`src/rtl/afe_spi_config_sequencer_pkg.sv`:
```
// rtl/afe_spi_config_sequencer_pkg.sv - shared opcodes, field positions, state type and defaults
// Package afe_cfg_pkg: imported by the interface, the SPI transmitter and the sequencer top.
package afe_cfg_pkg;

    localparam logic [3:0] OP_STOP     = 4'h0;
    localparam logic [3:0] OP_SEND     = 4'h1;

    localparam int         ROM_W       = 24;
    localparam int         OP_MSB      = 23;
    localparam int         OP_LSB      = 20;
    localparam int         PAYLOAD_W   = 20;

    localparam int         DEF_CLK_DIV = 4;
    localparam int         DEF_CS_GAP  = 8;

    typedef enum logic [2:0] {
        ST_IDLE,
        ST_FETCH,
        ST_DECODE,
        ST_SHIFT,
        ST_HOLD,
        ST_GAP,
        ST_DONE
    } seq_state_t;

endpackage

```
`src/rtl/afe_spi_config_sequencer_if.sv`:
```
// rtl/afe_spi_config_sequencer_if.sv - command ROM and AFE SPI pin bundle
// Signals: rom_address (to ROM), rom_command (from ROM, registered-address ROM),
//          spi_sclk / spi_cs_n / spi_mosi (to AFE, write-only 3-wire link).
// master: the sequencer; slave: the ROM plus AFE side.
interface afe_spi_config_sequencer_if
    import afe_cfg_pkg::*;
#(
    parameter int ADDR_W = 8
);
    logic [ADDR_W-1:0] rom_address;
    logic [ROM_W-1:0]  rom_command;
    logic              spi_sclk;
    logic              spi_cs_n;
    logic              spi_mosi;

    modport master (
        output rom_address,
        output spi_sclk,
        output spi_cs_n,
        output spi_mosi,
        input  rom_command
    );

    modport slave (
        input  rom_address,
        input  spi_sclk,
        input  spi_cs_n,
        input  spi_mosi,
        output rom_command
    );
endinterface

```
`src/rtl/afe_spi_tx.sv`:
```
// rtl/afe_spi_tx.sv - CMD_BITS-wide MSB-first SPI write frame with SCLK divider
// Ports: clk, reset_n (async, active-low); load + data start a frame;
//        busy high while bits are still being clocked out; finished pulses on the
//        cycle whose clock edge releases cs_n; sclk / cs_n / mosi are the pins.
// Frame: cs_n falls on the load edge, CMD_BITS sclk periods of 2*CLK_DIV, then
//        CLK_DIV cycles of hold with sclk low before cs_n rises.
module afe_spi_tx #(
    parameter int CLK_DIV  = 4,
    parameter int CMD_BITS = 20
) (
    input  logic                clk,
    input  logic                reset_n,
    input  logic                load,
    input  logic [CMD_BITS-1:0] data,
    output logic                busy,
    output logic                finished,
    output logic                sclk,
    output logic                cs_n,
    output logic                mosi
);
    localparam logic [7:0] DIV_RELOAD = 8'(CLK_DIV - 1);
    localparam logic [4:0] LAST_BIT   = 5'(CMD_BITS - 1);

    // Holds only the bits still to be sent; the bit on mosi is already out.
    logic [CMD_BITS-2:0] shreg;
    logic [7:0]          div_cnt;
    logic [4:0]          bit_cnt;
    logic                shifting;
    logic                holding;
    logic                tick;

    assign tick     = (div_cnt == 8'd0);
    assign busy     = shifting;
    assign finished = holding && tick;

    always_ff @(posedge clk or negedge reset_n) begin
        if (!reset_n) begin
            shreg    <= '0;
            div_cnt  <= '0;
            bit_cnt  <= '0;
            shifting <= 1'b0;
            holding  <= 1'b0;
            sclk     <= 1'b0;
            cs_n     <= 1'b1;
            mosi     <= 1'b0;
        end else if (load) begin
            shreg    <= data[CMD_BITS-2:0];
            mosi     <= data[CMD_BITS-1];
            div_cnt  <= DIV_RELOAD;
            bit_cnt  <= '0;
            shifting <= 1'b1;
            holding  <= 1'b0;
            sclk     <= 1'b0;
            cs_n     <= 1'b0;
        end else if (shifting) begin
            if (tick) begin
                div_cnt <= DIV_RELOAD;
                if (!sclk) begin
                    sclk <= 1'b1;
                end else begin
                    sclk    <= 1'b0;
                    bit_cnt <= bit_cnt + 5'd1;
                    if (bit_cnt == LAST_BIT) begin
                        // Last falling edge: mosi keeps the final bit through hold.
                        shifting <= 1'b0;
                        holding  <= 1'b1;
                    end else begin
                        mosi  <= shreg[CMD_BITS-2];
                        shreg <= {shreg[CMD_BITS-3:0], 1'b0};
                    end
                end
            end else begin
                div_cnt <= div_cnt - 8'd1;
            end
        end else if (holding) begin
            if (tick) begin
                cs_n    <= 1'b1;
                mosi    <= 1'b0;
                holding <= 1'b0;
            end else begin
                div_cnt <= div_cnt - 8'd1;
            end
        end
    end
endmodule

```
`src/rtl/afe_spi_config_sequencer.sv`:
```
// rtl/afe_spi_config_sequencer.sv - walks the AFE command ROM and sends each command over SPI
// Ports: clk, reset_n (async, active-low), start (one-cycle pulse), bus (master:
//        ROM address/command and SPI pins), busy, done (sticky), error (sticky).
// ROM words are {opcode[3:0], payload[19:0]}; OP_SEND sends one frame, OP_STOP
// ends cleanly, any other opcode or running off the last address ends with error.
module afe_spi_config_sequencer
    import afe_cfg_pkg::*;
#(
    parameter int CLK_DIV  = DEF_CLK_DIV,
    parameter int CS_GAP   = DEF_CS_GAP,
    parameter int ADDR_W   = 8,
    parameter int CMD_BITS = PAYLOAD_W
) (
    input  logic                       clk,
    input  logic                       reset_n,
    input  logic                       start,
    afe_spi_config_sequencer_if.master bus,
    output logic                       busy,
    output logic                       done,
    output logic                       error
);
    localparam logic [7:0] GAP_RELOAD = 8'(CS_GAP - 1);

    seq_state_t        state;
    logic [ADDR_W-1:0] rom_address;
    logic [7:0]        gap_cnt;
    logic [3:0]        opcode;
    logic              tx_load;
    logic              tx_busy;
    logic              tx_finished;
    logic              tx_sclk;
    logic              tx_cs_n;
    logic              tx_mosi;

    assign opcode  = bus.rom_command[OP_MSB:OP_LSB];
    // Loading on the DECODE edge makes cs_n fall together with the SHIFT state.
    assign tx_load = (state == ST_DECODE) && (opcode == OP_SEND);

    assign bus.rom_address = rom_address;
    assign bus.spi_sclk    = tx_sclk;
    assign bus.spi_cs_n    = tx_cs_n;
    assign bus.spi_mosi    = tx_mosi;

    afe_spi_tx #(
        .CLK_DIV  (CLK_DIV),
        .CMD_BITS (CMD_BITS)
    ) u_tx (
        .clk      (clk),
        .reset_n  (reset_n),
        .load     (tx_load),
        .data     (bus.rom_command[CMD_BITS-1:0]),
        .busy     (tx_busy),
        .finished (tx_finished),
        .sclk     (tx_sclk),
        .cs_n     (tx_cs_n),
        .mosi     (tx_mosi)
    );

    always_ff @(posedge clk or negedge reset_n) begin
        if (!reset_n) begin
            state       <= ST_IDLE;
            rom_address <= '0;
            gap_cnt     <= '0;
            busy        <= 1'b0;
            done        <= 1'b0;
            error       <= 1'b0;
        end else begin
            case (state)
                ST_IDLE, ST_DONE: begin
                    if (start) begin
                        rom_address <= '0;
                        busy        <= 1'b1;
                        done        <= 1'b0;
                        error       <= 1'b0;
                        state       <= ST_FETCH;
                    end
                end
                // The ROM registers its address, so the word for the new
                // address is only visible one cycle later.
                ST_FETCH: state <= ST_DECODE;
                ST_DECODE: begin
                    case (opcode)
                        OP_SEND: state <= ST_SHIFT;
                        OP_STOP: begin
                            busy  <= 1'b0;
                            done  <= 1'b1;
                            error <= 1'b0;
                            state <= ST_DONE;
                        end
                        default: begin
                            busy  <= 1'b0;
                            done  <= 1'b1;
                            error <= 1'b1;
                            state <= ST_DONE;
                        end
                    endcase
                end
                // With CLK_DIV=1 the hold phase lasts a single cycle, so the
                // release can arrive while still in SHIFT; check it first.
                ST_SHIFT: begin
                    if (tx_finished) begin
                        gap_cnt <= GAP_RELOAD;
                        state   <= ST_GAP;
                    end else if (!tx_busy) begin
                        state <= ST_HOLD;
                    end
                end
                ST_HOLD: begin
                    if (tx_finished) begin
                        gap_cnt <= GAP_RELOAD;
                        state   <= ST_GAP;
                    end
                end
                ST_GAP: begin
                    if (gap_cnt == 8'd0) begin
                        if (&rom_address) begin
                            // Ran off the end of the ROM without a stop word.
                            busy  <= 1'b0;
                            done  <= 1'b1;
                            error <= 1'b1;
                            state <= ST_DONE;
                        end else begin
                            rom_address <= rom_address + 1'b1;
                            state       <= ST_FETCH;
                        end
                    end else begin
                        gap_cnt <= gap_cnt - 8'd1;
                    end
                end
                default: state <= ST_IDLE;
            endcase
        end
    end
endmodule
```
`src/flat_wrapper.sv`:
```
// flat-port wrapper written by rule: the top's interface ports become plain ports
module afe_spi_config_sequencer_flat import afe_cfg_pkg::*;
#(
    parameter int CLK_DIV  = DEF_CLK_DIV,
    parameter int CS_GAP   = DEF_CS_GAP,
    parameter int ADDR_W   = 8,
    parameter int CMD_BITS = PAYLOAD_W
)
  (clk, reset_n, start, busy, done, error, bus_rom_address, bus_spi_sclk, bus_spi_cs_n, bus_spi_mosi, bus_rom_command);
  afe_spi_config_sequencer_if #(.ADDR_W(ADDR_W)) bus_i ();
  input  logic clk;
  input  logic reset_n;
  input  logic start;
  output logic busy;
  output logic done;
  output logic error;
  output wire logic [$bits(bus_i.rom_address)-1:0] bus_rom_address;
  output wire logic [$bits(bus_i.spi_sclk)-1:0] bus_spi_sclk;
  output wire logic [$bits(bus_i.spi_cs_n)-1:0] bus_spi_cs_n;
  output wire logic [$bits(bus_i.spi_mosi)-1:0] bus_spi_mosi;
  input wire logic [$bits(bus_i.rom_command)-1:0] bus_rom_command;
  assign bus_rom_address = bus_i.rom_address;
  assign bus_spi_sclk = bus_i.spi_sclk;
  assign bus_spi_cs_n = bus_i.spi_cs_n;
  assign bus_spi_mosi = bus_i.spi_mosi;
  assign bus_i.rom_command = bus_rom_command;
  afe_spi_config_sequencer #(.CLK_DIV(CLK_DIV), .CS_GAP(CS_GAP), .ADDR_W(ADDR_W), .CMD_BITS(CMD_BITS)) u_core (.clk(clk), .reset_n(reset_n), .start(start), .bus(bus_i), .busy(busy), .done(done), .error(error));
endmodule
```
`config.mk`:
```
export PLATFORM = ihp-sg13g2
export DESIGN_NAME = afe_spi_config_sequencer_flat
export DESIGN_NICKNAME = d
export VERILOG_FILES = /design/src/rtl/afe_spi_config_sequencer_pkg.sv /design/src/rtl/afe_spi_config_sequencer_if.sv /design/src/rtl/afe_spi_tx.sv /design/src/rtl/afe_spi_config_sequencer.sv /design/src/flat_wrapper.sv
export SDC_FILE = /design/constraint.sdc
export NUM_CORES = 1
export LEC_CHECK = 0
export BUFFER_PORTS_ARGS = -buffer_cell sg13g2_buf_2
export CAP_MARGIN = 10
export CORE_MARGIN = 22
export CORE_UTILIZATION = 45
export DETAILED_ROUTE_END_ITERATION = 16
export GPL_TIMING_DRIVEN = 0
export PLACE_DENSITY = 0.71
export SETUP_SLACK_MARGIN = 0.02
export SYNTH_ARGS = -nofsm -noshare
export SYNTH_HDL_FRONTEND = slang
export SYNTH_SLANG_ARGS = --single-unit
export TNS_END_PERCENT = 30
```
`constraint.sdc`:
```
create_clock -name clk -period 1.6 [get_ports clk]
set_input_delay 0.48 -clock clk [delete_from_list [all_inputs] [get_ports clk]]
set_output_delay 0.48 -clock clk [all_outputs]
set_load 0.02 [all_outputs]
```
==> results.cfg, run 1 <==
[outcome]
status = complete, but fails checks
failed_checks = fanout limit

[route]
vias_per_cell = 6.21
drc_errors = 0
firstDrtPassIters = 4
detail-route-antenna-nets = 0
vias = 2478
wl_per_cell_um = 25.1
drt-initial-drc-count = 111
wl_um = 10000

[place]
dp_hpwl_um = 7750
gp_congestion = 0.493
io_buffers = 40

[cts]
htree_num_levels = 4
clock_sinks = 59
cts-root-buf = buf_4
cts_buffers = 17
clk_pin_slew_ns = 0.03
clockBufferDepth = 2
ctsHoldBuffers = 0
insertion_delay_ns = 0.33
tritoncts = done

[power]
ir_drop_mv = 17.3
powerDensity_nw_per_um2 = 852
p_leak_uw = 0.390

[global_routing]
grtUsageTotal_pct = 5.85
grt_pass1_vias = 2539
grt_max_degree = 17
grt_remaining_overflow = 0
grt_antenna_before_repair = 0
grt_pass1_wl_um = 16000

[synth]
syn_nets = 343
synth_top_cell_by_area = dfrbpq_1
syn_area_um2 = 5740
yosys.area.top_type_share_pct = 50.4
synth.most_common_cell = dfrbpq_1
synth_seq_area_share_pct = 50.4
synth_seq_cells = 59
netlist_instances = 316
netlist-cell-type-count = 35
synth-main-ff-cell = dfrbpq_1
ys_warn_count = 1
synthTopCellsByArea = dfrbpq_1, mux2_1, o21ai_1
synth.avg_cell_area_um2 = 18.2
synthTopCellsByCount = dfrbpq_1, mux2_1, o21ai_1

[worst_hold_path]
holdPathStages = 2
whs_endpoint = u_core.done$_DFFE_PN0P_
hold_start = u_core.done$_DFFE_PN0P_
hold_class = reg -> reg

[sta]
tightest_slew_ns = 0.324
fmax_mhz = 678
timing.slew.headroom_pct = 87.1
drv_fanout = 1
hold_viol_final = 0
period_share_pct = 92.2
setup-violations-final = 0
hold_ws_ns = 0.300
fin_skew_ns = 0.00445
period_minus_slack_ns = 1.48
drv_slew = 0
rsz0062_at_grt = no

[finish]
layout-drive-gt1-share_pct = 18.3
num-fill-cells = 704
diodes = 0
post-route-util_pct = 54.0
multi_input_area_um2 = 2610
nets = 423
final-seq-area_um2 = 2890
synthToLayoutAreaGrowth_pct = 16.4

[floorplan]
io_pins = 41
die_h_um = 157
start_util_pct = 46.4
dieArea_um2 = 24600
taps = 0
dieWidth_um = 157
core_area_um2 = 12400
rows = 29

[worst_setup_path]
reg2reg_from = u_core.u_tx.div_cnt[3]$_DFFE_PN0P_
worst-path-max-fanout = 8
required_ns = 1.82
path_class = reg -> reg
rrSetupSlack_ns = 0.12
cp-end-kind = flip-flop
setup.worst_path.start_class = flip-flop
cp_data_arrival_time_ns = 1.69
r2r_cells = 7
r2r-end = u_core.u_tx.shreg[5]$_DFFE_PN0P_

[job]
cap_violations = 0
[layout make-up]
type	instances	area share (%)
flip-flops and latches	59	43.3
plain buffers	14	2.26
multi-input cells	228	39.2
inverters	15	1.22
clock buffers	17	5.87
repair buffers	61	7.77
clock inverters	5	0.408
[timing repair]
item | 4_1_cts | 5_1_grt
setup endpoints to repair | 15 | 15
setup buffers | 1 | 0
gates resized for setup | 0 | 2
pin swaps | 1 | 0
[flip-flops by register name, summed over array words and instances (netlist names), 3 cells and up]
name and count:
u_core.u_tx.shreg 19, u_core.bus.rom_address 8, u_core.gap_cnt 8, u_core.u_tx.div_cnt 8, u_core.u_tx.bit_cnt 5, u_core.state 3
[worst max-delay path: stages (launching register included)]
cell and delay (ns):
dfrbpq_1 0.23, nor4_2 0.19, nand4_1 0.18, nor2_2 0.18, buf_8 0.12, buf_2 0.14
mux2_1 0.20, mux2_1 0.12
[cell usage in the layout (no fill, tap or decap), types with 4 or more instances in the layout]
cell       n
a21o_1     7
a21oi_1   19
a22oi_1    4
and2_1     8
and4_1     4
buf_1     28
buf_2     43
buf_8     18
dfrbpq_1  59
inv_1     20
mux2_1    43
nand2_1   18
nand2b_1   9
nand3_1   10
nand4_1    5
nor2_1    21
nor2b_1    7
nor3_1     7
nor4_1     4
o21ai_1   33
[kinds of logic after synthesis]
kind of cell | count (synthesis) | synth area share [%]
simple gates | 112 | 18.8
compound gates | 66 | 11.3
flops | 59 | 50.4
mux | 44 | 13.9
buf+inv | 29 | 4.05
xor+xnor | 6 | 1.52
[through the flow]
stage | worst slack, ns | std cells | cell area (um2) | total power, uW | setup TNS (ns)
6_report | 0.125 | 399 | 6680 | 5690 | 0
5_1_grt | 0.0276 | 399 | 6680 | 5970 | 0
4_1_cts | 0.0369 | 399 | 6670 | 5720 | 0
3_5_place_dp | -0.196 | 376 | 6250 | 4520 | -4.19
3_3_place_gp | -0.137 | 356 | 6100 | 4430 | -1.38
2_1_floorplan | 0.262 | 316 | 5740 | 4090 | 0
[worst max-delay path by stage]
stage                                       startpoint                                  to  slack (ns)  depth (start not counted)
floorplan                          bus_rom_command[22]   u_core.u_tx.shreg[10]$_DFFE_PN0P_        0.26                          5
global placement                   bus_rom_command[22]  u_core.u_tx.bit_cnt[3]$_DFFE_PN0P_       -0.14                          6
detailed placement                 bus_rom_command[22]  u_core.u_tx.bit_cnt[4]$_DFFE_PN0P_       -0.20                          7
CTS                 u_core.u_tx.div_cnt[3]$_DFFE_PN0P_   u_core.u_tx.shreg[10]$_DFFE_PN0P_        0.04                          7
global route        u_core.u_tx.div_cnt[3]$_DFFE_PN0P_    u_core.u_tx.shreg[5]$_DFFE_PN0P_        0.03                          7
finish              u_core.u_tx.div_cnt[3]$_DFFE_PN0P_    u_core.u_tx.shreg[5]$_DFFE_PN0P_        0.12                          7
[power breakdown]
| group | internal, uW | switching [uW] | total, uW |
|---|---|---|---|
| clock | 761 | 425 | 1190 |
| sequential | 2780 | 313 | 3100 |
| combinational | 716 | 687 | 1400 |
[routing by layer]
layer   wire length (um)  global-route usage (%)  vias to the layer above
Metal5                 0                       0                        -
Metal4               282                   0.133                        0
Metal3              4170                    8.80                       57
Metal2              5570                    15.3                     1087
Metal1                 -                       -                     1334
Power figures use the tool's default switching activity.
==> run 2: changes to the inputs <==
--- a/config.mk
+++ b/config.mk
@@ -5,13 +5,14 @@
 export SDC_FILE = /design/constraint.sdc
 export NUM_CORES = 1
 export LEC_CHECK = 0
+export ABC_AREA = 1
 export BUFFER_PORTS_ARGS = -buffer_cell sg13g2_buf_2
 export CAP_MARGIN = 10
 export CORE_MARGIN = 22
 export CORE_UTILIZATION = 45
 export DETAILED_ROUTE_END_ITERATION = 16
 export GPL_TIMING_DRIVEN = 0
-export PLACE_DENSITY = 0.71
+export PLACE_DENSITY = 0.7
 export SETUP_SLACK_MARGIN = 0.02
 export SYNTH_ARGS = -nofsm -noshare
 export SYNTH_HDL_FRONTEND = slang
==> results.cfg, run 2 <==
[synth]
netlist-cell-type-count = 24
syn_area_um2 = 5800
ys_warn_count = 1
netlist_instances = 393
synth.avg_cell_area_um2 = 14.7
synthTopCellsByArea = dfrbpq_1, o21ai_1, nand2_1
synth_top_cell_by_area = dfrbpq_1
synth.most_common_cell = nand2_1
synth_seq_area_share_pct = 49.9
synthTopCellsByCount = nand2_1, o21ai_1, dfrbpq_1
synth-main-ff-cell = dfrbpq_1
yosys.area.top_type_share_pct = 49.9
synth_seq_cells = 59
syn_nets = 420

[worst_setup_path]
cp_data_arrival_time_ns = 1.72
setup.worst_path.start_class = flip-flop
path_class = reg -> reg
cp-end-kind = flip-flop
required_ns = 1.81
worst-path-max-fanout = 4

[global_routing]
grt_pass1_vias = 2817
grt_antenna_before_repair = 0
grtUsageTotal_pct = 5.94
grt_max_degree = 17
grt_pass1_wl_um = 16600
grt_remaining_overflow = 0

[floorplan]
core_area_um2 = 12400
rows = 29
start_util_pct = 46.7
dieWidth_um = 157
taps = 0
dieArea_um2 = 24800
die_h_um = 157
io_pins = 41

[route]
drc_errors = 0
wl_um = 10500
drt-initial-drc-count = 161
firstDrtPassIters = 4
vias_per_cell = 5.86
wl_per_cell_um = 21.3
detail-route-antenna-nets = 0
vias = 2896

[outcome]
status = complete, but fails checks
failed_checks = fanout limit

[sta]
fmax_mhz = 661
tightest_slew_ns = 0.253
drv_slew = 0
hold_viol_final = 0
rsz0062_at_grt = yes
fin_skew_ns = 0.00420
layout_setup_ws_ns = 0.0872
period_share_pct = 94.6
hold_ws_ns = 0.277
setup-violations-final = 0
period_minus_slack_ns = 1.51
drv_fanout = 1
timing.slew.headroom_pct = 89.9

[job]
cap_violations = 0

[place]
gp_congestion = 0.502
dp_hpwl_um = 7760
place_ws_ns = -0.520
place_area_um2 = 6320
io_buffers = 40

[finish]
num-fill-cells = 720
largest_reg_flops = 19
top_register = u_core.u_tx.shreg
layout-drive-gt1-share_pct = 17.6
final_cell_area_um2 = 6910
mostFrequentLayoutCells = nand2_1, o21ai_1, dfrbpq_1
synthToLayoutAreaGrowth_pct = 19.2
nets = 518
final_common_cell = nand2_1
diodes = 0

[cts]
clock_sinks = 59
tritoncts = done
clk_pin_slew_ns = 0.03
htree_num_levels = 4
insertion_delay_ns = 0.33
cts_buffers = 17
ctsHoldBuffers = 0
cts-root-buf = buf_4
clockBufferDepth = 2

[worst_hold_path]
hold_class = reg -> reg

[power]
ir_drop_mv = 7.95
p_leak_uw = 0.377
powerDensity_nw_per_um2 = 793
==> run 2: cell count changes in the layout (fill, tap and decap cells not counted), sizes merged, moves of 7 or more <==
| cell | delta |
|---|---|
| nor3 | +7 |
| nand2b | +17 |
| mux2 | -44 |
| buf | +15 |
| and2 | -7 |
| o21ai | +35 |
| nand2 | +68 |
| nand3 | +14 |
| nor4 | -7 |
| inv | +25 |
==> run 2: cells by family after synthesis <==
| group | share of synthesized area (%) |
|---|---|
| and+or+nand+nor | 27.1 |
| AOI/OAI and AO/OA | 13.7 |
| DFF | 49.9 |
| buffers and inverters | 7.33 |
| xor gates and xnor gates | 2.00 |
==> run 2: stage by stage <==
stage | setup TNS (ns) | cells | total power, uW | utilization [%]
finish | 0 | 494 | 5480 | 55.6
global route | -0.0200 | 494 | 5760 | 55.6
CTS | 0 | 482 | 5460 | 54.7
detailed placement | -10.55 | 455 | 4210 | 50.9
global placement | -1.61 | 433 | 4140 | 49.6
floorplan | 0 | 393 | 3850 | -
==> run 2: area by class of cell <==
cell class                      count  area, um2  share of cell area, %
Multi-Input combinational cell    283       2490                   36.1
Inverter                           40        221                   3.20
Sequential cell                    59       2890                   41.9
Clock buffer                       17        392                   5.67
Timing Repair Buffer               79        677                   9.80
Buffer                             11        207                   2.99
Clock inverter                      5       27.2                  0.394
==> run 2: worst paths after layout <==
check	startpoint	to	slack [ns]	depth (start not counted)
hold reg to reg	u_core.u_tx.div_cnt[7]$_DFFE_PN0P_	u_core.u_tx.div_cnt[7]$_DFFE_PN0P_	0.28	2
hold / removal	u_core.u_tx.div_cnt[7]$_DFFE_PN0P_	u_core.u_tx.div_cnt[7]$_DFFE_PN0P_	0.28	2
min in group asynchronous	reset_n	u_core.u_tx.bit_cnt[4]$_DFFE_PN0P_	0.52	2
setup / recovery	u_core.u_tx.div_cnt[0]$_DFFE_PN0P_	u_core.u_tx.div_cnt[6]$_DFFE_PN0P_	0.09	15
max in group asynchronous	reset_n	u_core.u_tx.shreg[3]$_DFFE_PN0P_	0.61	4
setup reg to reg	u_core.u_tx.div_cnt[0]$_DFFE_PN0P_	u_core.u_tx.div_cnt[6]$_DFFE_PN0P_	0.09	15
==> run 2: critical path, cell delays in order, from the launching register on <==
cell      delay [ns]
dfrbpq_2        0.20
nor2_2          0.09
nand4_1         0.18
buf_1           0.11
buf_1           0.06
buf_1           0.07
buf_1           0.06
buf_1           0.07
buf_1           0.06
buf_1           0.06
buf_1           0.06
buf_1           0.09
o21ai_1         0.10
nand2b_1        0.07
nand3_1         0.05
o21ai_1         0.05
==> run 2: routing by layer <==
metal	wire (um)	part of all wire [%]	global-route usage, %	up-vias
Metal4	239	2.3	0	2
Metal3	4700	45	9.51	60
Metal5	5	0.047	0	-
Metal2	5590	53	14.9	1302
Metal1	-	-	-	1532
==> run 2: where the power goes <==
group | internal [uW] | switching, uW | total [uW]
clock | 761 | 447 | 1210
sequential | 2660 | 222 | 2880
combinational | 600 | 789 | 1390
total | 4020 | 1460 | 5480
==> run 2: what timing repair did <==
action / CTS / global route
setup buffers: 5 / 12
endpoints found under the setup margin: 25 / 29
pin swaps: 5 / 9
gates resized for setup: 8 / 7
==> run 3: changes to the inputs <==
--- a/config.mk
+++ b/config.mk
@@ -11,7 +11,7 @@
 export CORE_MARGIN = 22
 export CORE_UTILIZATION = 45
 export DETAILED_ROUTE_END_ITERATION = 16
-export GPL_TIMING_DRIVEN = 0
+export GPL_TIMING_DRIVEN = 1
 export PLACE_DENSITY = 0.7
 export SETUP_SLACK_MARGIN = 0.02
 export SYNTH_ARGS = -nofsm -noshare
==> results.cfg, run 3 (synthesis results as in run 2) <==
[floorplan]
core_area_um2 = 12400
taps = 0
die_h_um = 157
start_util_pct = 46.7
rows = 29
dieWidth_um = 157
io_pins = 41
dieArea_um2 = 24800

[worst_setup_path]
setup.worst_path.start_class = flip-flop
cp.depth = 11
path_cells = inv_1 -> nor2_1 -> inv_1 -> nor2_1 -> inv_1 -> nor2_2 -> inv_1 -> o21ai_1 -> nand2_2 -> buf_2 -> o21ai_1
cp-end-kind = flip-flop
cp_num_buf_inv = 5
reg2reg_from = u_core.state[1]$_DFFE_PN0P_
path_class = reg -> reg
r2r_cells = 11
crit_start = u_core.state[1]$_DFFE_PN0P_
slowest_delay_ns = 0.24
cpMostUsedCell = inv_1
r2r-end = u_core.u_tx.shreg[11]$_DFFE_PN0P_
rrSetupSlack_ns = 0.22
required_ns = 1.79
cp_data_arrival_time_ns = 1.57
worst-path-max-fanout = 8
crit_family = buffers and inverters
slowest_stage = dfrbpq_1
worstSetupEndpoint = u_core.u_tx.shreg[11]$_DFFE_PN0P_

[sta]
period_minus_slack_ns = 1.38
period_share_pct = 86.4
setup-violations-final = 0
fmax_mhz = 724
drv_fanout = 1
drv_slew = 0
fin_skew_ns = 0.0104
tightest_slew_ns = 0.287
hold_ws_ns = 0.282
timing.slew.headroom_pct = 88.5
rsz0062_at_grt = no
hold_viol_final = 0

[cts]
insertion_delay_ns = 0.33
tritoncts = done
clockBufferDepth = 2
clock_sinks = 59
cts-root-buf = buf_4
cts_buffers = 17
clk_pin_slew_ns = 0.03
ctsHoldBuffers = 0
htree_num_levels = 4

[job]
cap_violations = 0

[place]
gp_congestion = 0.500
dp_hpwl_um = 7610
place_area_um2 = 6320
io_buffers = 40

[route]
vias = 2733
wl_um = 9650
drc_errors = 0
detail-route-antenna-nets = 0
drt-initial-drc-count = 118
vias_per_cell = 5.59
wl_per_cell_um = 19.7
firstDrtPassIters = 4

[finish]
final_cell_area_um2 = 6740
diodes = 0
final_common_cell = nand2_1
largest_reg_flops = 19
nets = 513
top_register = u_core.u_tx.shreg
synthToLayoutAreaGrowth_pct = 16.4
layout-drive-gt1-share_pct = 16.6
mostFrequentLayoutCells = nand2_1, o21ai_1, dfrbpq_1

[global_routing]
grtUsageTotal_pct = 5.64
grt_max_degree = 17
grt_antenna_before_repair = 0
grt_pass1_vias = 2822
grt_pass1_wl_um = 15900
grt_remaining_overflow = 0

[power]
fin_total_pwr_uw = 5330
p_leak_uw = 0.387
powerDensity_nw_per_um2 = 790
ir_drop_mv = 9.48

[worst_hold_path]
hold_class = reg -> reg

[outcome]
status = complete, but fails checks
failed_checks = fanout limit
-- run 3: cell count changes in the layout (fill, tap and decap cells not counted) --
cell and change:
buf_8 -2, buf_1 -4, buf_4 -2, nor3_2 -1, buf_2 +5, inv_1 +2
inv_2 -2, nor3_1 +1, dfrbpq_2 -2, buf_16 -2, dfrbpq_1 +2
-- run 3: tightest hold or removal path, stage by stage, from the launching register on --
cell and delay [ns]:
dfrbpq_1 0.17, inv_1 0.04, nor2_1 0.04
-- run 3: routing by layer --
metal   GRT usage, %  wire, um  share of wire [%]  vias to the layer above
Metal3          9.51      4490                 46                       27
Metal4             0        76               0.79                        0
Metal5             0         0                  0                        -
Metal1             -         -                  -                     1517
Metal2          13.5      5090                 53                     1189
-- run 3: stage by stage --
stage	util (%)	worst slack [ns]	TNS, ns	std cells
2_1_floorplan	-	0.186	0	393
3_3_place_gp	50.9	0.0574	0	467
3_5_place_dp	50.9	-0.00243	-0.00243	467
4_1_cts	54.3	0.217	0	489
5_1_grt	54.3	0.0508	0	489
6_report	54.3	0.218	0	489
-- run 3: what timing repair did --
item | CTS | global route
setup endpoints to repair | 0 | 1
hold endpoints to repair | 0 | 0
gates resized for setup | 0 | 1
setup buffers | 0 | 0
-- run 3: worst min path at each step --
stage                                             startpoint                                 end  slack [ns]  cells past startpoint
final                          u_core.gap_cnt[7]$_DFFE_PN0P_       u_core.gap_cnt[7]$_DFFE_PN0P_        0.28                      2
after global routing        u_core.u_tx.shreg[7]$_DFFE_PN0P_    u_core.u_tx.shreg[7]$_DFFE_PN0P_        0.30                      2
after CTS                 u_core.u_tx.div_cnt[7]$_DFFE_PN0P_  u_core.u_tx.div_cnt[7]$_DFFE_PN0P_        0.28                      2
after detailed placement  u_core.u_tx.div_cnt[7]$_DFFE_PN0P_  u_core.u_tx.div_cnt[7]$_DFFE_PN0P_        0.27                      2
after global placement         u_core.gap_cnt[7]$_DFFE_PN0P_       u_core.gap_cnt[7]$_DFFE_PN0P_        0.27                      2
after floorplan           u_core.u_tx.div_cnt[7]$_DFFE_PN0P_  u_core.u_tx.div_cnt[7]$_DFFE_PN0P_        0.25                      2
-- run 3: cell type report --
cell class,instances,area [um2]
clock buffer,17,392
clock inverter,5,27.2
fill,717,5670
inverter,40,218
multi-input combinational,283,2480
sequential,59,2890
timing repair buffer,85,733
-- run 3: power breakdown --
| part | switching, uW | total, uW | internal, uW |
|---|---|---|---|
| clock | 413 | 1170 | 760 |
| combinational | 750 | 1280 | 526 |
| sequential | 225 | 2880 | 2650 |
| total | 1390 | 5330 | 3940 |
